The PDK used here is ASAP7 with modified .lib files: the timing, capacitance and power values were changed, while the .lef, .gds and wire RC files are unchanged. All results below are for the modified .lib, and differ from what the original PDK gives.

==> src/rtl/mms_pkg.sv <==
`default_nettype none
//==============================================================================
// Module : mms_pkg
// Desc   : Shared MMU widths, Sv32 PTE bit positions, ITLB refill state enum.
// Rev    : 1.0  initial release
//==============================================================================

`ifndef MMS_PKG_DEFINES
`define MMS_PKG_DEFINES
`define ASID_WD 9
`define VPN1_WD 10
`define VPN0_WD 10
`define D_FLIP_FLOP(q, d, rst_val, clk, rstn) \
    always_ff @(posedge clk or negedge rstn) begin \
        if (!rstn) q <= (rst_val); \
        else       q <= (d); \
    end
`endif

package mms_pkg;

    localparam int ASID_W = `ASID_WD;
    localparam int VPN_W  = `VPN1_WD + `VPN0_WD;

    typedef logic [VPN_W-1:0] vpn_t;

    // Sv32 leaf PTE flag positions
    localparam int PTE_V = 0;
    localparam int PTE_R = 1;
    localparam int PTE_W = 2;
    localparam int PTE_X = 3;
    localparam int PTE_G = 5;

    typedef enum logic [2:0] {
        ST_IDLE  = 3'd0,
        ST_REQ   = 3'd1,
        ST_WAIT  = 3'd2,
        ST_WRITE = 3'd3,
        ST_DRAIN = 3'd4
    } itlb_refill_state_e;

    // An instruction page must be valid, executable and not write-only
    function automatic logic pte_fault(input logic [31:0] pte, input logic err);
        return err | ~pte[PTE_V] | ~pte[PTE_X] | (pte[PTE_W] & ~pte[PTE_R]);
    endfunction

endpackage

`default_nettype wire

==> src/rtl/itlb_victim_sel.sv <==
`default_nettype none
//==============================================================================
// Module : itlb_victim_sel
// Desc   : ITLB victim choice: lowest invalid entry, else round-robin pointer.
// Rev    : 1.0  initial release
//==============================================================================

module itlb_victim_sel
    import mms_pkg::*;
#(
    parameter int ENTRY_NUM = 8
) (
    input  logic                 clk_i,
    input  logic                 rstn_i,
    input  logic [ENTRY_NUM-1:0] entry_valid_i,
    input  logic                 commit_i,
    output logic [ENTRY_NUM-1:0] victim_oh_o
);

    localparam int IDX_W = $clog2(ENTRY_NUM);

    logic [IDX_W-1:0] r_rr_ptr;
    logic [IDX_W-1:0] w_rr_ptr_nxt;
    logic [IDX_W-1:0] w_free_idx;
    logic [IDX_W-1:0] w_victim_idx;
    logic             w_has_free;

    always_comb begin
        w_free_idx = '0;
        w_has_free = 1'b0;
        for (int i = ENTRY_NUM - 1; i >= 0; i--) begin
            if (!entry_valid_i[i]) begin
                w_free_idx = IDX_W'(i);
                w_has_free = 1'b1;
            end
        end
    end

    assign w_victim_idx = w_has_free ? w_free_idx : r_rr_ptr;
    assign victim_oh_o  = ENTRY_NUM'(1) << w_victim_idx;

    // ENTRY_NUM is a power of two, so natural overflow is the modulo wrap
    assign w_rr_ptr_nxt = (commit_i && !w_has_free) ? r_rr_ptr + IDX_W'(1) : r_rr_ptr;

    `D_FLIP_FLOP(r_rr_ptr, w_rr_ptr_nxt, '0, clk_i, rstn_i)

endmodule

`default_nettype wire

==> src/rtl/itlb_refill_ctrl.sv <==
`default_nettype none
//==============================================================================
// Module : itlb_refill_ctrl
// Desc   : ITLB miss refill sequencer: PTW request/response, flush drain, write.
// Rev    : 1.0  initial release
//==============================================================================

module itlb_refill_ctrl
    import mms_pkg::*;
#(
    parameter int ENTRY_NUM = 8
) (
    input  logic                 clk_i,
    input  logic                 rstn_i,
    input  logic                 tlb_flush_i,
    input  logic                 miss_i,
    input  logic [`ASID_WD-1:0]  miss_asid_i,
    input  vpn_t                 miss_vpn_i,
    input  logic [ENTRY_NUM-1:0] entry_valid_i,
    output logic                 ptw_req_valid_o,
    input  logic                 ptw_req_ready_i,
    output logic [`ASID_WD-1:0]  ptw_req_asid_o,
    output vpn_t                 ptw_req_vpn_o,
    input  logic                 ptw_resp_valid_i,
    input  logic [31:0]          ptw_resp_pte_i,
    input  logic                 ptw_resp_err_i,
    output logic [ENTRY_NUM-1:0] entry_we_o,
    output logic [`ASID_WD-1:0]  entry_asid_o,
    output vpn_t                 entry_vpn_o,
    output logic [31:0]          entry_pte_o,
    output logic                 entry_g_o,
    output logic                 busy_o,
    output logic                 refill_done_o,
    output logic                 refill_fault_o
);

    itlb_refill_state_e  r_state,      w_state_nxt;
    logic                r_flush_pend, w_flush_pend_nxt;
    logic [`ASID_WD-1:0] r_asid,       w_asid_nxt;
    vpn_t                r_vpn,        w_vpn_nxt;
    logic [31:0]         r_pte,        w_pte_nxt;
    logic                r_err,        w_err_nxt;
    logic                r_req_valid,  w_req_valid_nxt;
    logic                r_busy,       w_busy_nxt;

    logic                 w_in_write;
    logic                 w_fault;
    logic                 w_commit;
    logic [ENTRY_NUM-1:0] w_victim_oh;

    always_comb begin
        w_state_nxt      = r_state;
        w_flush_pend_nxt = r_flush_pend;
        w_asid_nxt       = r_asid;
        w_vpn_nxt        = r_vpn;
        w_pte_nxt        = r_pte;
        w_err_nxt        = r_err;
        case (r_state)
            ST_IDLE: begin
                if (miss_i) begin
                    w_asid_nxt       = miss_asid_i;
                    w_vpn_nxt        = miss_vpn_i;
                    w_flush_pend_nxt = 1'b0;
                    w_state_nxt      = ST_REQ;
                end
            end
            ST_REQ: begin
                // The request stays up until accepted; a flush only marks it stale
                if (r_req_valid && ptw_req_ready_i) begin
                    w_state_nxt      = (r_flush_pend || tlb_flush_i) ? ST_DRAIN : ST_WAIT;
                    w_flush_pend_nxt = 1'b0;
                end else if (tlb_flush_i) begin
                    w_flush_pend_nxt = 1'b1;
                end
            end
            ST_WAIT: begin
                if (tlb_flush_i) begin
                    w_state_nxt = ptw_resp_valid_i ? ST_IDLE : ST_DRAIN;
                end else if (ptw_resp_valid_i) begin
                    w_pte_nxt   = ptw_resp_pte_i;
                    w_err_nxt   = ptw_resp_err_i;
                    w_state_nxt = ST_WRITE;
                end
            end
            ST_DRAIN: begin
                if (ptw_resp_valid_i) begin
                    w_state_nxt = ST_IDLE;
                end
            end
            ST_WRITE: w_state_nxt = ST_IDLE;
            default:  w_state_nxt = ST_IDLE;
        endcase
    end

    assign w_req_valid_nxt = (w_state_nxt == ST_REQ);
    assign w_busy_nxt      = (w_state_nxt != ST_IDLE);

    `D_FLIP_FLOP(r_state,      w_state_nxt,      ST_IDLE, clk_i, rstn_i)
    `D_FLIP_FLOP(r_flush_pend, w_flush_pend_nxt, 1'b0,    clk_i, rstn_i)
    `D_FLIP_FLOP(r_asid,       w_asid_nxt,       '0,      clk_i, rstn_i)
    `D_FLIP_FLOP(r_vpn,        w_vpn_nxt,        '0,      clk_i, rstn_i)
    `D_FLIP_FLOP(r_pte,        w_pte_nxt,        '0,      clk_i, rstn_i)
    `D_FLIP_FLOP(r_err,        w_err_nxt,        1'b0,    clk_i, rstn_i)
    `D_FLIP_FLOP(r_req_valid,  w_req_valid_nxt,  1'b0,    clk_i, rstn_i)
    `D_FLIP_FLOP(r_busy,       w_busy_nxt,       1'b0,    clk_i, rstn_i)

    // A flush landing on the write cycle still completes the refill, but empty
    assign w_in_write = (r_state == ST_WRITE);
    assign w_fault    = pte_fault(r_pte, r_err);
    assign w_commit   = w_in_write && !tlb_flush_i && !w_fault;

    itlb_victim_sel #(
        .ENTRY_NUM (ENTRY_NUM)
    ) u_victim_sel (
        .clk_i         (clk_i),
        .rstn_i        (rstn_i),
        .entry_valid_i (entry_valid_i),
        .commit_i      (w_commit),
        .victim_oh_o   (w_victim_oh)
    );

    assign ptw_req_valid_o = r_req_valid;
    assign ptw_req_asid_o  = r_asid;
    assign ptw_req_vpn_o   = r_vpn;
    assign entry_we_o      = w_commit ? w_victim_oh : '0;
    assign entry_asid_o    = r_asid;
    assign entry_vpn_o     = r_vpn;
    assign entry_pte_o     = r_pte;
    assign entry_g_o       = r_pte[PTE_G];
    assign busy_o          = r_busy;
    assign refill_done_o   = w_in_write;
    assign refill_fault_o  = w_in_write && !tlb_flush_i && w_fault;

endmodule

`default_nettype wire

==> config.mk <==
export PLATFORM = asap7
export DESIGN_NAME = itlb_refill_ctrl
export DESIGN_NICKNAME = d
export VERILOG_FILES = /design/src/rtl/mms_pkg.sv /design/src/rtl/itlb_victim_sel.sv /design/src/rtl/itlb_refill_ctrl.sv
export SDC_FILE = /design/constraint.sdc
export NUM_CORES = 1
export LEC_CHECK = 0
export ABC_AREA = 0
export BC_NLDM_LIB_FILES = /design/modified/asap7sc7p5t_AO_RVT_FF_nldm_211120.lib /design/modified/asap7sc7p5t_INVBUF_RVT_FF_nldm_220122.lib /design/modified/asap7sc7p5t_OA_RVT_FF_nldm_211120.lib /design/modified/asap7sc7p5t_SIMPLE_RVT_FF_nldm_211120.lib /design/modified/asap7sc7p5t_SEQ_RVT_FF_nldm_220123.lib
export BUFFER_PORTS_ARGS = -buffer_cell BUFx2_ASAP7_75t_R
export CORE_ASPECT_RATIO = 0.9
export CORE_UTILIZATION = 49
export CORNER = BC
export DETAILED_ROUTE_END_ITERATION = 10
export GPL_ROUTABILITY_DRIVEN = 0
export PLACE_DENSITY_LB_ADDON = 0.05
export SLEW_MARGIN = 10
export SYNTH_ARGS = -nofsm -noshare
export SYNTH_HDL_FRONTEND = slang
export SYNTH_SLANG_ARGS = --single-unit
==> constraint.sdc <==
# times in ps, capacitances in fF
create_clock -name clk_i -period 370 [get_ports clk_i]
set_input_delay 92.5 -clock clk_i [delete_from_list [all_inputs] [get_ports clk_i]]
set_output_delay 92.5 -clock clk_i [all_outputs]
set_load 0.5 [all_outputs]
==> asap7_excerpts/config.mk <==
# From asap7/config.mk (excerpt)
# The design's config.mk overrides what is set with ?=.
export DONT_USE_CELLS          = *x1p*_ASAP7* *xp*_ASAP7*
export DONT_USE_CELLS          += SDF* ICG*
export IO_PLACER_H             ?= M4
export IO_PLACER_V             ?= M5
export MIN_ROUTING_LAYER       ?= M2
export MIN_CLK_ROUTING_LAYER   ?= M4
export MAX_ROUTING_LAYER       ?= M7
==> asap7_excerpts/tech.lef <==
# From asap7/lef/asap7_tech_1x_201209.lef (excerpt)
LAYER M2
  TYPE ROUTING ;
  DIRECTION HORIZONTAL ;
  WIDTH 0.018 ;
  PITCH 0.045 0.036 ;
END M2
LAYER M3
  TYPE ROUTING ;
  DIRECTION VERTICAL ;
  PITCH 0.036 ;
  WIDTH 0.018 ;
END M3
LAYER M4
  TYPE ROUTING ;
  DIRECTION HORIZONTAL ;
  PITCH 0.048 ;
  WIDTH 0.024 ;
END M4
LAYER M5
  TYPE ROUTING ;
  DIRECTION VERTICAL ;
  PITCH 0.048 ;
  WIDTH 0.024 ;
END M5
LAYER M6
  TYPE ROUTING ;
  DIRECTION HORIZONTAL ;
  PITCH 0.064 ;
  WIDTH 0.032 ;
END M6
LAYER M7
  TYPE ROUTING ;
  DIRECTION VERTICAL ;
  PITCH 0.064 ;
  WIDTH 0.032 ;
  TYPE ROUTING ;
  DIRECTION VERTICAL ;
END M7
# From asap7/lef/asap7sc7p5t_28_R_1x_220121a.lef (excerpt)
SITE asap7sc7p5t
  CLASS CORE ;
  SIZE 0.054 BY 0.270 ;
END asap7sc7p5t
==> asap7_excerpts/setRC.tcl <==
# From asap7/setRC.tcl (excerpt)
# Resistance in kohm and capacitance in fF, per um of wire. Final timing uses extracted values instead.
set_layer_rc -layer M2 -resistance 4.62311E-02 -capacitance 1.84542E-01
set_layer_rc -layer M3 -resistance 3.63251E-02 -capacitance 1.53955E-01
set_layer_rc -layer M4 -resistance 2.03083E-02 -capacitance 1.89434E-01
set_layer_rc -layer M5 -resistance 1.93005E-02 -capacitance 1.71593E-01
set_layer_rc -layer M6 -resistance 1.18619E-02 -capacitance 1.76146E-01
set_layer_rc -layer M7 -resistance 1.25311E-02 -capacitance 1.47030E-01
set_wire_rc -signal -resistance 3.23151E-02 -capacitance 1.73323E-01
set_wire_rc -clock -resistance 5.13971E-02 -capacitance 1.44549E-01
==> asap7_excerpts/modified/cells.lib <==
/* Modified .lib (not the original ASAP7 values) */
/* An excerpt, not the whole library; the values are the modified ones that the flow read. Cells:
   for some kinds of gate, the type with the most total area after synthesis of the first run. It
   also covers part of the worst setup path after layout of the first run. Some of that path's arcs
   have their delay table, with only the index points near the path's slews and loads. Further
   tables are examples, with their first few index points only. All files have the units and
   conditions of the first. Other cells, attributes and tables are omitted. */
/* /design/modified/asap7sc7p5t_AO_RVT_FF_nldm_211120.lib (modified) */
library (asap7sc7p5t_AO_RVT_FF_nldm_211120) {
  delay_model : table_lookup;
  capacitive_load_unit (1,ff);
  leakage_power_unit : "1pW";
  time_unit : "1ps";
  voltage_unit : "1V";
  input_threshold_pct_fall : 50;
  input_threshold_pct_rise : 50;
  nom_voltage : 0.77;
  output_threshold_pct_fall : 50;
  output_threshold_pct_rise : 50;
  slew_lower_threshold_pct_fall : 10;
  slew_lower_threshold_pct_rise : 10;
  slew_upper_threshold_pct_fall : 90;
  slew_upper_threshold_pct_rise : 90;
  lu_table_template (delay_template_7x7_x1) {
    variable_1 : input_net_transition;
    variable_2 : total_output_net_capacitance;
  }
  cell (AO21x1_ASAP7_75t_R) {
    area : 0.08748;
    leakage_power () {
      value : 124.663;
    }
    pin (Y) {
      direction : output;
      function : "(A1 * A2) + (B)";
      timing () {
        related_pin : "A1";
        timing_sense : positive_unate;
        timing_type : combinational;
        cell_rise (delay_template_7x7_x1) {
          index_1 ("5, 10, 20");
          index_2 ("0.72, 1.44");
          values ( \
            "16.8585, 19.9686", \
            "18.0589, 21.174", \
            "20.0464, 23.2185" \
          );
        }
      }
    }
    pin (A1) {
      direction : input;
      capacitance : 0.601408;
      rise_capacitance : 0.601408;
      fall_capacitance : 0.593249;
    }
    pin (A2) {
      direction : input;
      capacitance : 0.615148;
      rise_capacitance : 0.615148;
      fall_capacitance : 0.614981;
    }
    pin (B) {
      direction : input;
      capacitance : 0.615429;
      rise_capacitance : 0.608013;
      fall_capacitance : 0.615429;
    }
  }
}
/* /design/modified/asap7sc7p5t_INVBUF_RVT_FF_nldm_220122.lib (modified) */
library (asap7sc7p5t_INVBUF_RVT_FF_nldm_211120) {
  lu_table_template (delay_template_7x7_x1) {
    variable_1 : input_net_transition;
    variable_2 : total_output_net_capacitance;
  }
  power_lut_template (power_template_7x7_x1) {
    variable_1 : input_transition_time;
    variable_2 : total_output_net_capacitance;
  }
  cell (BUFx2_ASAP7_75t_R) {
    area : 0.0729;
    leakage_power () {
      value : 160.041;
    }
    pin (Y) {
      direction : output;
      function : "A";
    }
    pin (A) {
      direction : input;
      capacitance : 0.582812;
      rise_capacitance : 0.582812;
      fall_capacitance : 0.582473;
    }
  }
  cell (BUFx3_ASAP7_75t_R) {
    area : 0.08748;
    pin (Y) {
      direction : output;
      function : "A";
      timing () {
        related_pin : "A";
        timing_sense : positive_unate;
        timing_type : combinational;
        cell_rise (delay_template_7x7_x1) {
          index_1 ("20, 40");
          index_2 ("1.44, 2.88, 5.76");
          values ( \
            "26.7451, 29.5665, 34.4665", \
            "32.7809, 35.7072, 40.6622" \
          );
        }
      }
    }
    pin (A) {
      direction : input;
      capacitance : 0.700448;
      rise_capacitance : 0.7003;
      fall_capacitance : 0.700448;
    }
  }
  cell (INVx1_ASAP7_75t_R) {
    area : 0.04374;
    leakage_power () {
      value : 49.2505;
    }
    pin (Y) {
      direction : output;
      function : "!A";
      internal_power () {
        related_pin : "A";
        rise_power (power_template_7x7_x1) {
          index_1 ("5, 10, 20");
          index_2 ("0.72, 1.44, 2.88");
          values ( \
            "0.110841, 0.114156, 0.116876", \
            "0.106721, 0.108716, 0.110735", \
            "0.10816, 0.10894, 0.10959" \
          );
        }
      }
    }
    pin (A) {
      direction : input;
      capacitance : 0.711065;
      rise_capacitance : 0.711025;
      fall_capacitance : 0.711065;
    }
  }
  cell (INVx2_ASAP7_75t_R) {
    area : 0.05832;
    pin (Y) {
      direction : output;
      function : "!A";
      timing () {
        related_pin : "A";
        timing_sense : negative_unate;
        timing_type : combinational;
        cell_rise (delay_template_7x7_x1) {
          index_1 ("10, 20, 40");
          index_2 ("1.44, 2.88, 5.76");
          values ( \
            "7.28184, 9.89395, 14.3033", \
            "9.58038, 13.065, 18.3731", \
            "12.7345, 17.3433, 24.5457" \
          );
        }
      }
    }
    pin (A) {
      direction : input;
      capacitance : 1.37327;
      rise_capacitance : 1.37227;
      fall_capacitance : 1.37327;
    }
  }
}
/* /design/modified/asap7sc7p5t_OA_RVT_FF_nldm_211120.lib (modified) */
library (asap7sc7p5t_OA_RVT_FF_nldm_211120) {
  lu_table_template (delay_template_7x7_x1) {
    variable_1 : input_net_transition;
    variable_2 : total_output_net_capacitance;
  }
  cell (OA21x2_ASAP7_75t_R) {
    area : 0.10206;
    leakage_power () {
      value : 150.359;
    }
    pin (Y) {
      direction : output;
      function : "(A1 * B) + (A2 * B)";
      timing () {
        related_pin : "A1";
        timing_sense : positive_unate;
        timing_type : combinational;
        cell_rise (delay_template_7x7_x1) {
          index_1 ("5, 10");
          index_2 ("1.44, 2.88");
          values ( \
            "19.0939, 22.1833", \
            "20.8781, 23.9682" \
          );
        }
      }
    }
    pin (A1) {
      direction : input;
      capacitance : 0.550338;
      rise_capacitance : 0.543007;
      fall_capacitance : 0.550338;
    }
    pin (A2) {
      direction : input;
      capacitance : 0.577156;
      rise_capacitance : 0.577156;
      fall_capacitance : 0.577095;
    }
    pin (B) {
      direction : input;
      capacitance : 0.566326;
      rise_capacitance : 0.566326;
      fall_capacitance : 0.560034;
    }
  }
}
/* /design/modified/asap7sc7p5t_SIMPLE_RVT_FF_nldm_211120.lib (modified) */
library (asap7sc7p5t_SIMPLE_RVT_FF_nldm_250407) {
  lu_table_template (delay_template_7x7) {
    variable_1 : input_net_transition;
    variable_2 : total_output_net_capacitance;
  }
  power_lut_template (power_template_7x7) {
    variable_1 : input_transition_time;
    variable_2 : total_output_net_capacitance;
  }
  cell (AND3x4_ASAP7_75t_R) {
    area : 0.20412;
    pin (Y) {
      direction : output;
      function : "(A * B * C)";
      timing () {
        related_pin : "A";
        timing_sense : positive_unate;
        timing_type : combinational;
        cell_rise (delay_template_7x7) {
          index_1 ("5, 10, 20, 40");
          index_2 ("2.88, 5.76");
          values ( \
            "31.7629, 36.723", \
            "34.0638, 39.0217", \
            "38.7138, 43.6514", \
            "45.4388, 50.4816" \
          );
        }
      }
      timing () {
        related_pin : "C";
        timing_sense : positive_unate;
        timing_type : combinational;
        cell_rise (delay_template_7x7) {
          index_1 ("10, 20, 40");
          index_2 ("2.88, 5.76");
          values ( \
            "36.3853, 41.3477", \
            "38.7663, 43.7233", \
            "42.1574, 47.2147" \
          );
        }
      }
    }
    pin (A) {
      direction : input;
      capacitance : 1.13952;
      rise_capacitance : 1.13739;
      fall_capacitance : 1.13952;
    }
    pin (B) {
      direction : input;
      capacitance : 1.09275;
      rise_capacitance : 1.09275;
      fall_capacitance : 1.05885;
    }
    pin (C) {
      direction : input;
      capacitance : 1.13;
      rise_capacitance : 1.13;
      fall_capacitance : 1.09494;
    }
  }
  cell (AND4x1_ASAP7_75t_R) {
    area : 0.10206;
    cell_leakage_power : 119.873;
    leakage_power () {
      value : 119.873;
    }
    pin (Y) {
      direction : output;
      function : "(A * B * C * D)";
      timing () {
        related_pin : "C";
        timing_sense : positive_unate;
        timing_type : combinational;
        cell_rise (delay_template_7x7) {
          index_1 ("20, 40");
          index_2 ("0.72, 1.44, 2.88");
          values ( \
            "39.3396, 44.1793, 52.2935", \
            "43.0332, 48.0282, 56.3238" \
          );
        }
      }
    }
    pin (A) {
      direction : input;
      capacitance : 0.69047;
      rise_capacitance : 0.689207;
      fall_capacitance : 0.69047;
    }
    pin (B) {
      direction : input;
      capacitance : 0.644552;
      rise_capacitance : 0.644552;
      fall_capacitance : 0.633482;
    }
    pin (C) {
      direction : input;
      capacitance : 0.642717;
      rise_capacitance : 0.642717;
      fall_capacitance : 0.630664;
    }
    pin (D) {
      direction : input;
      capacitance : 0.661559;
      rise_capacitance : 0.661559;
      fall_capacitance : 0.64874;
    }
  }
  cell (NAND2x1_ASAP7_75t_R) {
    area : 0.08748;
    cell_leakage_power : 95.6599;
    leakage_power () {
      value : 95.6599;
    }
    pin (Y) {
      direction : output;
      function : "(!A) + (!B)";
      timing () {
        related_pin : "A";
        timing_sense : negative_unate;
        timing_type : combinational;
        cell_rise (delay_template_7x7) {
          index_1 ("5, 10, 20");
          index_2 ("0.72, 1.44");
          values ( \
            "10.4692, 13.1722", \
            "12.6819, 15.4011", \
            "16.5973, 19.8327" \
          );
        }
      }
    }
    pin (A) {
      direction : input;
      capacitance : 1.03582;
      rise_capacitance : 1.03582;
      fall_capacitance : 1.0035;
    }
    pin (B) {
      direction : input;
      capacitance : 1.03733;
      rise_capacitance : 1.03578;
      fall_capacitance : 1.03733;
    }
  }
  cell (NOR2x1_ASAP7_75t_R) {
    area : 0.08748;
    cell_leakage_power : 87.6172;
    leakage_power () {
      value : 87.6172;
    }
    pin (Y) {
      direction : output;
      function : "(!A * !B)";
      timing () {
        related_pin : "A";
        timing_sense : negative_unate;
        timing_type : combinational;
        cell_rise (delay_template_7x7) {
          index_1 ("5, 10");
          index_2 ("0.72, 1.44");
          values ( \
            "7.82545, 10.0042", \
            "9.23107, 11.4793" \
          );
        }
      }
      internal_power () {
        related_pin : "B";
        rise_power (power_template_7x7) {
          index_1 ("5, 10");
          index_2 ("0.72, 1.44, 2.88");
          values ( \
            "0.641055, 0.65587, 0.667785", \
            "0.624583, 0.636869, 0.65306" \
          );
        }
      }
    }
    pin (A) {
      direction : input;
      capacitance : 0.936918;
      rise_capacitance : 0.905365;
      fall_capacitance : 0.936918;
    }
    pin (B) {
      direction : input;
      capacitance : 0.949603;
      rise_capacitance : 0.949603;
      fall_capacitance : 0.947918;
    }
  }
  cell (OR3x1_ASAP7_75t_R) {
    area : 0.08748;
    cell_leakage_power : 115.763;
    leakage_power () {
      value : 115.763;
    }
    pin (Y) {
      direction : output;
      function : "(A) + (B) + (C)";
      timing () {
        related_pin : "A";
        timing_sense : positive_unate;
        timing_type : combinational;
        cell_rise (delay_template_7x7) {
          index_1 ("5, 10");
          index_2 ("0.72, 1.44, 2.88");
          values ( \
            "10.385, 12.5487, 16.6044", \
            "11.8479, 14.0144, 18.0779" \
          );
        }
      }
    }
    pin (A) {
      direction : input;
      capacitance : 0.594862;
      rise_capacitance : 0.594862;
      fall_capacitance : 0.593745;
    }
    pin (B) {
      direction : input;
      capacitance : 0.558;
      rise_capacitance : 0.547329;
      fall_capacitance : 0.558;
    }
    pin (C) {
      direction : input;
      capacitance : 0.588104;
      rise_capacitance : 0.576178;
      fall_capacitance : 0.588104;
    }
  }
  cell (TIEHIx1_ASAP7_75t_R) {
    area : 0.04374;
    cell_leakage_power : 0.968628;
    leakage_power () {
      value : 0.968628;
    }
    pin (H) {
      direction : output;
      function : "1";
    }
  }
  cell (XNOR2x2_ASAP7_75t_R) {
    area : 0.16038;
    cell_leakage_power : 175.976;
    leakage_power () {
      value : 175.976;
    }
    pin (Y) {
      direction : output;
      function : "(A * B) + (!A * !B)";
      timing () {
        related_pin : "A";
        timing_sense : non_unate;
        timing_type : combinational;
        cell_rise (delay_template_7x7) {
          index_1 ("5, 10");
          index_2 ("1.44, 2.88");
          values ( \
            "20.9427, 23.2327", \
            "22.1096, 24.4051" \
          );
        }
      }
    }
    pin (A) {
      direction : input;
      capacitance : 1.03895;
      rise_capacitance : 1.0328;
      fall_capacitance : 1.03895;
    }
    pin (B) {
      direction : input;
      capacitance : 0.973766;
      rise_capacitance : 0.973766;
      fall_capacitance : 0.881488;
    }
  }
}
/* /design/modified/asap7sc7p5t_SEQ_RVT_FF_nldm_220123.lib (modified) */
library (asap7sc7p5t_SEQ_RVT_FF_nldm_220123) {
  lu_table_template (delay_template_7x7) {
    variable_1 : input_net_transition;
    variable_2 : total_output_net_capacitance;
  }
  power_lut_template (passive_power_template_7x1) {
    variable_1 : input_transition_time;
  }
  cell (DFFASRHQNx1_ASAP7_75t_R) {
    area : 0.37908;
    leakage_power () {
      value : 204.018;
    }
    pin (QN) {
      direction : output;
      function : "IQN";
      timing () {
        related_pin : "CLK";
        timing_sense : non_unate;
        timing_type : rising_edge;
        cell_fall (delay_template_7x7) {
          index_1 ("20, 40, 80");
          index_2 ("1.44, 2.88, 5.76");
          values ( \
            "42.9829, 49.0551, 58.3008", \
            "46.9639, 53.0272, 62.2804", \
            "52.2517, 58.3186, 67.5675" \
          );
        }
      }
    }
    pin (CLK) {
      direction : input;
      capacitance : 0.598751;
      rise_capacitance : 0.598751;
      fall_capacitance : 0.59852;
      internal_power () {
        when : "(!D * !RESETN * !SETN * !QN)";
        rise_power (passive_power_template_7x1) {
          index_1 ("5, 10");
          values ( \
            "0.32112, 0.316474" \
          );
        }
      }
    }
    pin (D) {
      direction : input;
      capacitance : 0.741881;
      rise_capacitance : 0.741881;
      fall_capacitance : 0.738408;
    }
    pin (RESETN) {
      direction : input;
      capacitance : 0.955462;
      rise_capacitance : 0.955462;
      fall_capacitance : 0.952361;
    }
    pin (SETN) {
      direction : input;
      capacitance : 1.38571;
      rise_capacitance : 1.38291;
      fall_capacitance : 1.38571;
    }
    ff (IQN,IQNN) {
      clear : "!SETN";
      clocked_on : "CLK";
      next_state : "!D";
      preset : "!RESETN";
    }
  }
}
Results with the modified .lib:
# Use of the excerpt's cells after synthesis of the first run
[synth_cell_usage] cell="DFFASRHQNx1" count=71 total_area_um2=26.915
[synth_cell_usage] cell="NOR2x1" count=67 total_area_um2=5.861
[synth_cell_usage] cell="INVx1" count=74 total_area_um2=3.237
[synth_cell_usage] cell="AO21x1" count=35 total_area_um2=3.062
[synth_cell_usage] cell="BUFx2" count=34 total_area_um2=2.479
[synth_cell_usage] cell="AND4x1" count=8 total_area_um2=0.816
[synth_cell_usage] cell="NAND2x1" count=9 total_area_um2=0.787
[synth_cell_usage] cell="BUFx3" count=6 total_area_um2=0.525
[synth_cell_usage] cell="OA21x2" count=5 total_area_um2=0.510
[synth_cell_usage] cell="OR3x1" count=5 total_area_um2=0.437
[synth_cell_usage] cell="AND3x4" count=2 total_area_um2=0.408
[synth_cell_usage] cell="XNOR2x2" count=1 total_area_um2=0.160
[synth_cell_usage] cell="INVx2" count=2 total_area_um2=0.117
[synth_cell_usage] cell="TIEHIx1" count=1 total_area_um2=0.044
[synth_cell_usage] cell="types not in the excerpt (18)" count=55 total_area_um2=6.692
[synth_cell_usage] cell="all cells" count=375 total_area_um2=52.051

# Cell delays on the worst setup path of the routed design of the first run
# Extracted parasitics: loads include the wires, and delays are computed at the effective capacitance, not at the whole load.
[layout_launch] kind="flip-flop to output port" launch_clock_arrival_ps=83.7
[layout_arcs] cell="DFFASRHQNx1" arc="CLK to QN" edge_in_out="rise to fall" input_wire_delay_ps=0.0 input_slew_ps=34.4 fanout=2 load_cap_fF=2.52 cell_delay_ps=50.2
[layout_arcs] cell="INVx2" arc="A to Y" edge_in_out="fall to rise" input_wire_delay_ps=0.4 input_slew_ps=24.6 fanout=3 load_cap_fF=2.54 cell_delay_ps=13.1
[layout_arcs] cell="AND3x4" arc="A to Y" edge_in_out="rise to rise" input_wire_delay_ps=0.2 input_slew_ps=16.0 fanout=3 load_cap_fF=3.58 cell_delay_ps=37.9
[layout_arcs] cell="AND3x4" arc="C to Y" edge_in_out="rise to rise" input_wire_delay_ps=0.3 input_slew_ps=19.5 fanout=5 load_cap_fF=3.90 cell_delay_ps=40.3
[layout_arcs] cell="AND4x1" arc="C to Y" edge_in_out="rise to rise" input_wire_delay_ps=0.3 input_slew_ps=21.4 fanout=1 load_cap_fF=0.95 cell_delay_ps=41.1
[layout_arcs] cell="BUFx3" arc="A to Y" edge_in_out="rise to rise" input_wire_delay_ps=0.1 input_slew_ps=20.4 fanout=1 load_cap_fF=0.95 cell_delay_ps=25.9
[layout_capture] t_arrival_ps=293.7 required_time_ps=277.5 slack_ps=-16.2

Results with the modified .lib:
==> results.toml, run 1 <==
[outcome]
outcome = "complete, but fails checks"
violations = "negative setup slack"

[synth]
synth.distinct_cells = 32
synth.avg_cell_area_um2 = 0.139
ys_seq_elements = 71
synth.top_cell.area_share = 0.517
synth_compound_area_frac = 0.148
synth_cells = 375
synthSimpleGateAreaFrac = 0.183
syn_area_um2 = 52.1
ys_seq_area_frac = 0.517
synth_area_leaders = "DFFASRHQNx1 52%, NOR2x1 11%, INVx1 6.2%"
yosysTopAreaCell = "DFFASRHQNx1"
synth_comb_area_leader = "simple AND/OR/NAND/NOR gates"
synthXorXnorAreaFrac = 0.00616
yosysWarnings = 1
synthAdderAreaFrac = 0

[setup_path]
rr_worst_depth = 6
cp-startpoint = "r_state[0]"
crit_path_end_kind = "output pin"
r2r_end = "entry_pte_o[7]"
crit_top_cell = "AND3x4"
slowest_delay_ps = 50
r2r_start = "r_state[1]"
required_ps = 278
cp-start-kind = "flop"
slowest_stage = "DFFASRHQNx1"
arrival_ps = 294
path_class = "flop to output pin"
crit_end = "entry_we_o[1]"
rrSetupSlack_ps = 75
cp_cell_sequence = "INVx2 > AND3x4 > AND3x4 > AND4x1 > BUFx3"
critPathMaxFanout = 5

[grt]
grt_overflow = 0
grtUsageTotal = 0.0861
grt_pass1_vias = 3867
grt_pass1_wl_um = 1710
grt_start_max_net_pins = 72

[finish]
antennaDiodeCount = 0
synthToLayoutAreaGrowth_pct = 35.4
final_cell_count_no_fill = 681
utilization = 0.691
final_layout_size_suffix_gt1_frac = 0.426
nets = 682

[clock_network]
cts_tree = "built"
clk_latency_ps = 84
cts.sinks = 71
cts_root_buf = "BUFx4"
cts.reportedPaths.clkPinSlew_ps = 34
cts_max_path_buffers = 2
ctsHtreeMaxLevel = 3
cts_made_buffers = 9

[floorplan]
initial_core_util = 0.510
num_rows = 35
core_um2 = 102
die_w_um = 12.9
dieArea_um2 = 152
pin_count = 179
die_y_um = 11.8

[power]
cell_internal_pwr_w = 0.000873
max-vdd-ir-drop_v = 0.00861
leakage_nw = 56.6
net-switching-power_w = 0.000455
clockPowerShare = 0.180
p_per_area_mw_per_mm2 = 18800
power_frac_comb = 0.429
p_sw_frac = 0.343
p_total_w = 0.00133
p_seq_frac = 0.390

[timing]
hold_viol = 0
tightest_slew_ps = 227
relSlewSlack = 0.290
fin_ws_ps = -16.2
setup_viol = 8
final.period_utilization = 1.04
fmax_ghz = 2.59
grt_setup_unrepaired = "true"
slew_viol_final = 0
fin_skew_ps = 5.46
finalCriticalPeriod_ps = 386

[route]
drc_errors = 0
num_vias = 3936
vias_per_cell = 5.78
post_drt_wl_per_cell_um = 1.58
dr.pass1.iters = 4
totalWireLength_um = 1080
drtAntennaViolNets = 0
drt_iter0_drc = 125

[place]
dp_cells = 660
place_ws_ps = -12.1
port_buffers = 178
hpwl_um = 836

[worst_hold_path]
hp-class = "primary input to flop"

[job]
cap_violations = 0
## cells in the mapped netlist
| library cell | count |
|---|---|
| AO32x1 | 1 |
| OAI21x1 | 1 |
| INVx2 | 2 |
| NAND3x1 | 1 |
| TIEHIx1 | 1 |
| OR2x2 | 2 |
| XOR2x2 | 1 |
| AOI211x1 | 1 |
| AO221x1 | 2 |
| BUFx2 | 34 |
| OR3x1 | 5 |
| OA21x2 | 5 |
| AOI21x1 | 1 |
| AND2x2 | 2 |
| XNOR2x2 | 1 |
| AND4x2 | 2 |
| AND4x1 | 8 |
| OA211x2 | 2 |
| NOR2x1 | 67 |
| AND3x4 | 2 |
| DFFASRHQNx1 | 71 |
| OR4x1 | 1 |
| BUFx12f | 4 |
| AOI221x1 | 1 |
| AO21x2 | 28 |
| AO21x1 | 35 |
| INVx1 | 74 |
| BUFx3 | 6 |
| NAND2x1 | 9 |
| AND5x1 | 1 |
| BUFx6f | 1 |
| AND3x1 | 3 |
## registers in the layout (all words and copies together) (netlist names)
signal                 count
entry_pte_o               32
entry_vpn_o               20
entry_asid_o               9
r_state                    3
u_victim_sel.r_rr_ptr      3
busy_o                     1
ptw_req_valid_o            1
r_err                      1
r_flush_pend               1
## layout by cell type, fill, tap and decap left out, types with 2 or more instances in the layout
cell type     count
BUFx2           164
INVx1            74
DFFASRHQNx1      71
TIEHIx1          71
NOR2x1           67
AO21x1           35
AO21x2           28
BUFx3            26
BUFx4            10
NAND2x1           9
AND4x1            7
OA21x2            5
OR3x1             5
BUFx6f            4
AND3x4            3
AND4x2            3
INVx2             2
OA211x2           2
AND2x2            2
AND3x1            2
AO221x1           2
OR2x2             2
INVx4             2
CKINVDCx5p33      2
BUFx16f           2
## power groups by stage
stage                     sequential (W)  combinational [W]  clock, W
after detailed placement        0.000531           0.000559         0
after CTS                       0.000519           0.000576  0.000242
after global placement          0.000530           0.000552         0
final                           0.000518           0.000570  0.000240
after floorplan                 0.000521           0.000391         0
after global routing            0.000526           0.000606  0.000251
## stage by stage
step | TNS [ps] | cell area [µm²] | hold WS [ps]
3_5_place_dp | -56.4 | 67.2 | 52.0
6_report | -71.4 | 70.5 | 30.6
4_1_cts | -69.7 | 70.5 | 28.7
5_1_grt | -138 | 70.5 | 25.4
2_1_floorplan | 0 | 55.1 | 49.5
3_3_place_gp | -31.7 | 67.2 | 52.4
## worst min-delay path by stage
stage,start,endpoint,cells after the start
3_5_place_dp,r_flush_pend,r_flush_pend,1
5_1_grt,miss_asid_i[8],entry_asid_o[8],2
3_3_place_gp,r_flush_pend,r_flush_pend,1
2_1_floorplan,r_flush_pend,r_flush_pend,1
4_1_cts,miss_asid_i[8],entry_asid_o[8],2
6_report,miss_asid_i[8],entry_asid_o[8],2
## metal layers
layer / up-vias / global-route usage / part of all wire / routed length [µm]
M7: - / 0 / 0 / 0
M6: 0 / 0 / 0 / 0
M5: 0 / 0.0518 / 0.096 / 103
M4: 107 / 0.0449 / 0.14 / 146
M3: 289 / 0.158 / 0.43 / 465
M2: 2019 / 0.174 / 0.34 / 362
M1: 1521 / - / - / -
## timing repair
action                                  4_1_cts  5_1_grt
pin swaps                                     9        0
setup buffers                                 5        0
resized for setup                            16        0
endpoints found under the setup margin        8        8
hold buffers                                  0        0
## critical path, delay by kind of cell (launching register included)
kind | cells | cell delay (ps)
AND/OR/NAND/NOR | 3 | 119
flip-flops | 1 | 50
buffers and inverters | 2 | 39
## logic make-up (layout without fill, tap and decap cells)
kind of cell,after synthesis,after routing
AOI/OAI and AO/OA,77,77
xor gates and xnor gates,2,2
buffers and inverters,121,287
DFF,71,71
other,1,71
and+or+nand+nor,103,103
## layout make-up
type | count | area [µm²]
clock buffer | 12 | 1.66
timing repair buffer | 195 | 14.9
multi-input combinational | 182 | 17.7
inverter | 76 | 3.35
tie | 71 | 3.11
sequential | 71 | 26.9
tap | 70 | 2.04
fill | 567 | 31.6
clock inverter | 4 | 0.816
Note: power is estimated with default switching activity, not from simulation.
==> inputs of run 2 (changes only) <==
--- a/config.mk
+++ b/config.mk
@@ -17,4 +17,6 @@
 export SLEW_MARGIN = 10
 export SYNTH_ARGS = -nofsm -noshare
 export SYNTH_HDL_FRONTEND = slang
+export SYNTH_HIERARCHICAL = 1
+export SYNTH_MINIMUM_KEEP_SIZE = 0
 export SYNTH_SLANG_ARGS = --single-unit
Results with the modified .lib:
==> run 2 against run 1 <==
Compared with the run above: area after synthesis rose by 0.87%; critical path type is now primary input to output pin; die area rose by 0.72%; the run still ends with negative setup slack unresolved; global-route usage rose by 0.069 points; sequential cell count did not move; combinational power fell by 3%.
==> results.toml, run 2 <==
[timing]
final.period_utilization = 1.17
setup_viol = 8
hold_viol = 0
relSlewSlack = 0.584
tightest_slew_ps = 133
fmax_ghz = 2.31
fin_ws_ps = -62.0
fin_skew_ps = 4.19
slew_viol_final = 0
grt_setup_unrepaired = "true"
finalCriticalPeriod_ps = 432

[clock_network]
clk_latency_ps = 83
cts_tree = "built"
cts_made_buffers = 9
cts_setup_buffers = 0
cts_max_path_buffers = 2
ctsHtreeMaxLevel = 3
cts_root_buf = "BUFx4"
cts.reportedPaths.clkPinSlew_ps = 33
cts.sinks = 71

[synth]
syn_area_um2 = 52.5
async_flop_share = 1.00
synth.distinct_cells = 30
synth_ff_type = "DFFASRHQNx1"
ys_seq_elements = 71
yosysMostFrequentCell = "INVx1"
synth_cells = 382
ys_seq_area_frac = 0.513
synth.top_cell.area_share = 0.513
yosysWarnings = 33
yosysTopAreaCell = "DFFASRHQNx1"
synth.avg_cell_area_um2 = 0.137
synth_area_leaders = "DFFASRHQNx1 51%, NOR2x1 10%, AO21x1 7.2%"
yosys-top-cells-count = "75 x INVx1, 71 x DFFASRHQNx1, 62 x NOR2x1, 43 x AO21x1, 33 x BUFx2"

[floorplan]
core_um2 = 106
die_w_um = 12.9
dieArea_um2 = 153
initial_core_util = 0.498
pin_count = 179
die_y_um = 11.8
num_rows = 36

[finish]
n_fill_cell = 591
mostFrequentLayoutCells = "165 x BUFx2, 75 x INVx1, 71 x DFFASRHQNx1, 71 x TIEHIx1, 62 x NOR2x1"
final_common_cell = "BUFx2"
final_cell_count_no_fill = 691
ff_latch_area_um2 = 26.9
utilization = 0.669
antennaDiodeCount = 0
multi_input_area_um2 = 18.0
largest_reg_flops = 32
nets = 690
final_layout_size_suffix_gt1_frac = 0.428
synthToLayoutAreaGrowth_pct = 34.5

[grt]
grtUsageTotal = 0.0868
grt_pass1_wl_um = 1730
grt_start_max_net_pins = 60
grt_overflow = 0
grt_pass1_vias = 3905

[setup_path]
crit_path_end_kind = "output pin"
arrival_ps = 340
path_class = "primary input to output pin"
cp_cell_sequence = "BUFx6f > AND4x2 > AND4x2 > AO32x2 > BUFx6f > NOR3x1 > AND2x2 > BUFx3"
cp-start-kind = "primary input"
required_ps = 278
slowest_delay_ps = 47
critPathMaxFanout = 5
slowest_stage = "AND4x2"

[place]
dp_cells = 675
hpwl_um = 854
port_buffers = 178

[power]
leakage_nw = 56.3
p_per_area_mw_per_mm2 = 18200
max-vdd-ir-drop_v = 0.00660

[route]
post_drt_wl_per_cell_um = 1.56
drtAntennaViolNets = 0
dr.pass1.iters = 3
drc_errors = 0
num_vias = 3918
drt_iter0_drc = 78
vias_per_cell = 5.67
totalWireLength_um = 1080

[outcome]
outcome = "complete, but fails checks"
violations = "negative setup slack"

[worst_hold_path]
hp-class = "primary input to async pin"

[job]
cap_violations = 0
[run 2: where the power goes]
part | leakage [nW] | internal, W | switching, W
logic | 44.7 | 0.000314 | 0.000238
registers | 9.12 | 0.000434 | 0.0000862
clock network | 2.53 | 0.0000938 | 0.000120
total | 56.3 | 0.000842 | 0.000444
[run 2: cell families (layout without fill, tap and decap cells)]
family / count (synthesis) / after routing / synth area share
buffers and inverters: 121 / 289 / 0.144
AND/OR/NAND/NOR: 110 / 110 / 0.195
AO/OA/AOI/OAI: 76 / 76 / 0.141
flip-flops: 71 / 71 / 0.513
other: 2 / 71 / 0.00167
XOR/XNOR: 2 / 2 / 0.00611
[run 2: worst paths after layout]
check                           slack (ps)  cells past startpoint              from               to
worst max-delay path                   -62                      8  entry_valid_i[6]    entry_we_o[2]
worst max register to register         114                      4        r_state[2]  entry_vpn_o[10]
worst min register to register          40                      1    entry_pte_o[1]   entry_pte_o[1]
max in group asynchronous              245                      2            rstn_i  entry_pte_o[15]
worst min-delay path                    26                      1            rstn_i   entry_vpn_o[5]
min in group clk_i                      29                      2    miss_vpn_i[18]  entry_vpn_o[18]
[run 2: per-stage QoR]
stage	hold WS [ps]	TNS (ps)	total power, W	cell area [µm²]	worst slack [ps]
2_1_floorplan	37.2	-152	0.000911	55.5	-29.8
3_5_place_dp	39.1	-570	0.00108	68.4	-74.9
5_1_grt	23.2	-485	0.00134	70.6	-65.6
4_1_cts	26.8	-464	0.00130	70.6	-62.9
3_3_place_gp	38.8	-546	0.00108	68.4	-71.2
6_report	26.5	-454	0.00129	70.6	-62.0
[run 2: critical path, delay by kind of cell]
| family | cells | cell delay, ps |
|---|---|---|
| compound gates | 1 | 41 |
| buf+inv | 3 | 70 |
| simple gates | 4 | 134 |
[run 2: cell type report]
cell class / instances / area share
Tie cell: 71 / 0.0440
Clock inverter: 4 / 0.00475
Tap cell: 72 / 0.0297
Multi-Input combinational cell: 188 / 0.254
Inverter: 75 / 0.0464
Clock buffer: 12 / 0.0206
Sequential cell: 71 / 0.381
Timing Repair Buffer: 198 / 0.219
[run 2: what timing repair did]
action	4_1_cts	5_1_grt
cloned	0	0
hold buffers	0	0
gates resized for setup	20	1
pin swaps	5	5
setup endpoints to repair	8	8
[run 2: routing by layer]
| metal | vias up | global-route usage | wire, µm | share of wire |
|---|---|---|---|---|
| M1 | 1544 | - | - | - |
| M2 | 1984 | 0.194 | 391 | 0.36 |
| M3 | 279 | 0.147 | 452 | 0.42 |
| M4 | 111 | 0.0384 | 124 | 0.12 |
| M5 | 0 | 0.0568 | 109 | 0.10 |
| M6 | 0 | 0 | 0 | 0 |
| M7 | - | 0 | 0 | 0 |
==> inputs of run 3 (changes only) <==
--- a/config.mk
+++ b/config.mk
@@ -20,3 +20,4 @@
 export SYNTH_HIERARCHICAL = 1
 export SYNTH_MINIMUM_KEEP_SIZE = 0
 export SYNTH_SLANG_ARGS = --single-unit
+export TNS_END_PERCENT = 50
==> constraint.sdc (replaced) <==
# times in ps, capacitances in fF
create_clock -name clk_i -period 400 [get_ports clk_i]
set_input_delay 100 -clock clk_i [delete_from_list [all_inputs] [get_ports clk_i]]
set_output_delay 100 -clock clk_i [all_outputs]
set_load 0.5 [all_outputs]
Results with the modified .lib:
==> run 3 against run 2 <==
Compared with the run above: the run still ends with negative setup slack unresolved; wire length rose by 1.9%; die area stayed put; sequential cell count unchanged.
==> results.toml, run 3 (same netlist as run 2, synthesis figures left out) <==
[outcome]
outcome = "complete, but fails checks"
violations = "negative setup slack"

[clock_network]
cts_root_buf = "BUFx4"
ctsHtreeMaxLevel = 3
cts.reportedPaths.clkPinSlew_ps = 29
cts_tree = "built"
cts_max_path_buffers = 2
clk_latency_ps = 82
cts_made_buffers = 9
cts.sinks = 71

[timing]
grt_setup_unrepaired = "true"
fin_skew_ps = 4.09
relSlewSlack = 0.535
tightest_slew_ps = 149
setup_viol = 8
finalCriticalPeriod_ps = 446
fin_ws_ps = -46.5
hold_viol = 0
fmax_ghz = 2.24
slew_viol_final = 0
final.period_utilization = 1.12
whs_ps = 38.8

[route]
dr.pass1.iters = 5
post_drt_wl_per_cell_um = 1.60
drtAntennaViolNets = 0
totalWireLength_um = 1100
drt_iter0_drc = 60
num_vias = 3999
vias_per_cell = 5.80
drc_errors = 0

[power]
max-vdd-ir-drop_v = 0.00634
cell_internal_pwr_w = 0.000761
clockPowerShare = 0.143
net-switching-power_w = 0.000401
p_sw_frac = 0.345
p_per_area_mw_per_mm2 = 16500
p_seq_frac = 0.416
power_frac_comb = 0.441
leakage_nw = 55.9

[floorplan]
pin_count = 179
die_y_um = 11.8
num_rows = 36
dieArea_um2 = 153
die_w_um = 12.9
initial_core_util = 0.498
core_um2 = 106

[finish]
final_layout_size_suffix_gt1_frac = 0.425
largest_reg_flops = 32
mostFrequentLayoutCells = "165 x BUFx2, 75 x INVx1, 71 x DFFASRHQNx1, 71 x TIEHIx1, 62 x NOR2x1"
multi_input_area_um2 = 17.9
nets = 691
n_fill_cell = 610
ff_latch_area_um2 = 26.9
antennaDiodeCount = 0
synthToLayoutAreaGrowth_pct = 34.0
final_common_cell = "BUFx2"

[grt]
grt_start_max_net_pins = 34
grt_overflow = 0
grt_pass1_wl_um = 1750
grt_pass1_vias = 4002
grtUsageTotal = 0.0873

[setup_path]
crit_path_end_kind = "output pin"
cp-start-kind = "primary input"
rr_worst_depth = 4
r2r_start = "r_state[2]"
required_ps = 300
rrSetupSlack_ps = 122
slowest_delay_ps = 47
arrival_ps = 346
cp_cell_sequence = "BUFx6f > AND4x2 > AND4x2 > AO32x2 > BUFx6f > NOR3x1 > AND2x2 > BUFx3"
path_class = "primary input to output pin"
r2r_end = "entry_asid_o[0]"
slowest_stage = "AND4x2"
critPathMaxFanout = 5

[place]
port_buffers = 178
place_ws_ps = -59.3
hpwl_um = 868

[worst_hold_path]
hp-class = "flop to flop"
hold_end = "entry_pte_o[1]"
worstHoldPathCells = 1
worstHoldStart = "entry_pte_o[1]"

[job]
cap_violations = 0
run 3: changes by cell type in the layout (fill, tap and decap cells not counted):
cell and delta:
INVx4 -3, AND4x2 -1, AND4x1 +1, BUFx4 -1
BUFx6f +2, BUFx4f +1, BUFx16f -1
run 3: cell type report:
class,instances,share of cell area
Clock buffer,12,0.0180
Sequential cell,71,0.383
Clock inverter,1,0.00104
Tap cell,72,0.0299
Timing Repair Buffer,199,0.222
Multi-Input combinational cell,188,0.255
Inverter,75,0.0466
Tie cell,71,0.0442
run 3: stage by stage:
stage	instances	utilization	power (W)	setup TNS, ps	cell area, µm²
6_report	689	0.667	0.00116	-325	70.3
4_1_cts	689	0.666	0.00117	-349	70.2
2_1_floorplan	451	-	0.000842	-58.7	55.5
5_1_grt	689	0.667	0.00121	-366	70.3
3_3_place_gp	675	0.649	0.00100	-422	68.5
3_5_place_dp	675	0.649	0.00101	-443	68.5
run 3: power groups by stage:
stage,clock [W],combinational [W],sequential (W)
global placement,0,0.000511,0.000489
floorplan,0,0.000364,0.000478
CTS,0.000169,0.000518,0.000483
global route,0.000176,0.000544,0.000489
detailed placement,0,0.000516,0.000490
finish,0.000167,0.000512,0.000483
run 3: how the worst max path moves through the flow:
stage / cells past startpoint / to / from
after floorplan: 6 / entry_we_o[3] / entry_valid_i[3]
after global placement: 8 / entry_we_o[0] / entry_valid_i[3]
after detailed placement: 8 / entry_we_o[4] / entry_valid_i[3]
after CTS: 8 / entry_we_o[4] / entry_valid_i[6]
after global routing: 8 / entry_we_o[4] / entry_valid_i[3]
final: 8 / entry_we_o[4] / entry_valid_i[3]
run 3: metal layers:
metal  GRT usage  up-vias  wire, µm
M7             0        -         0
M6             0        0         0
M5        0.0511        0        99
M4        0.0365      112       134
M3         0.157      288       466
M2         0.192     2056       398
M1             -     1543         -
run 3: worst max-delay path, delay by kind of cell:
family	cells	cell delay, ps
AND/OR/NAND/NOR	4	135
buffers and inverters	3	70
AO/OA/AOI/OAI	1	40
run 3: what timing repair did:
item,CTS,global route
setup buffers,1,0
cloned,0,0
gates resized for setup,17,4
pin swaps,5,5
hold buffers,0,0
setup endpoints to repair,8,8
endpoints found under the hold margin,0,0
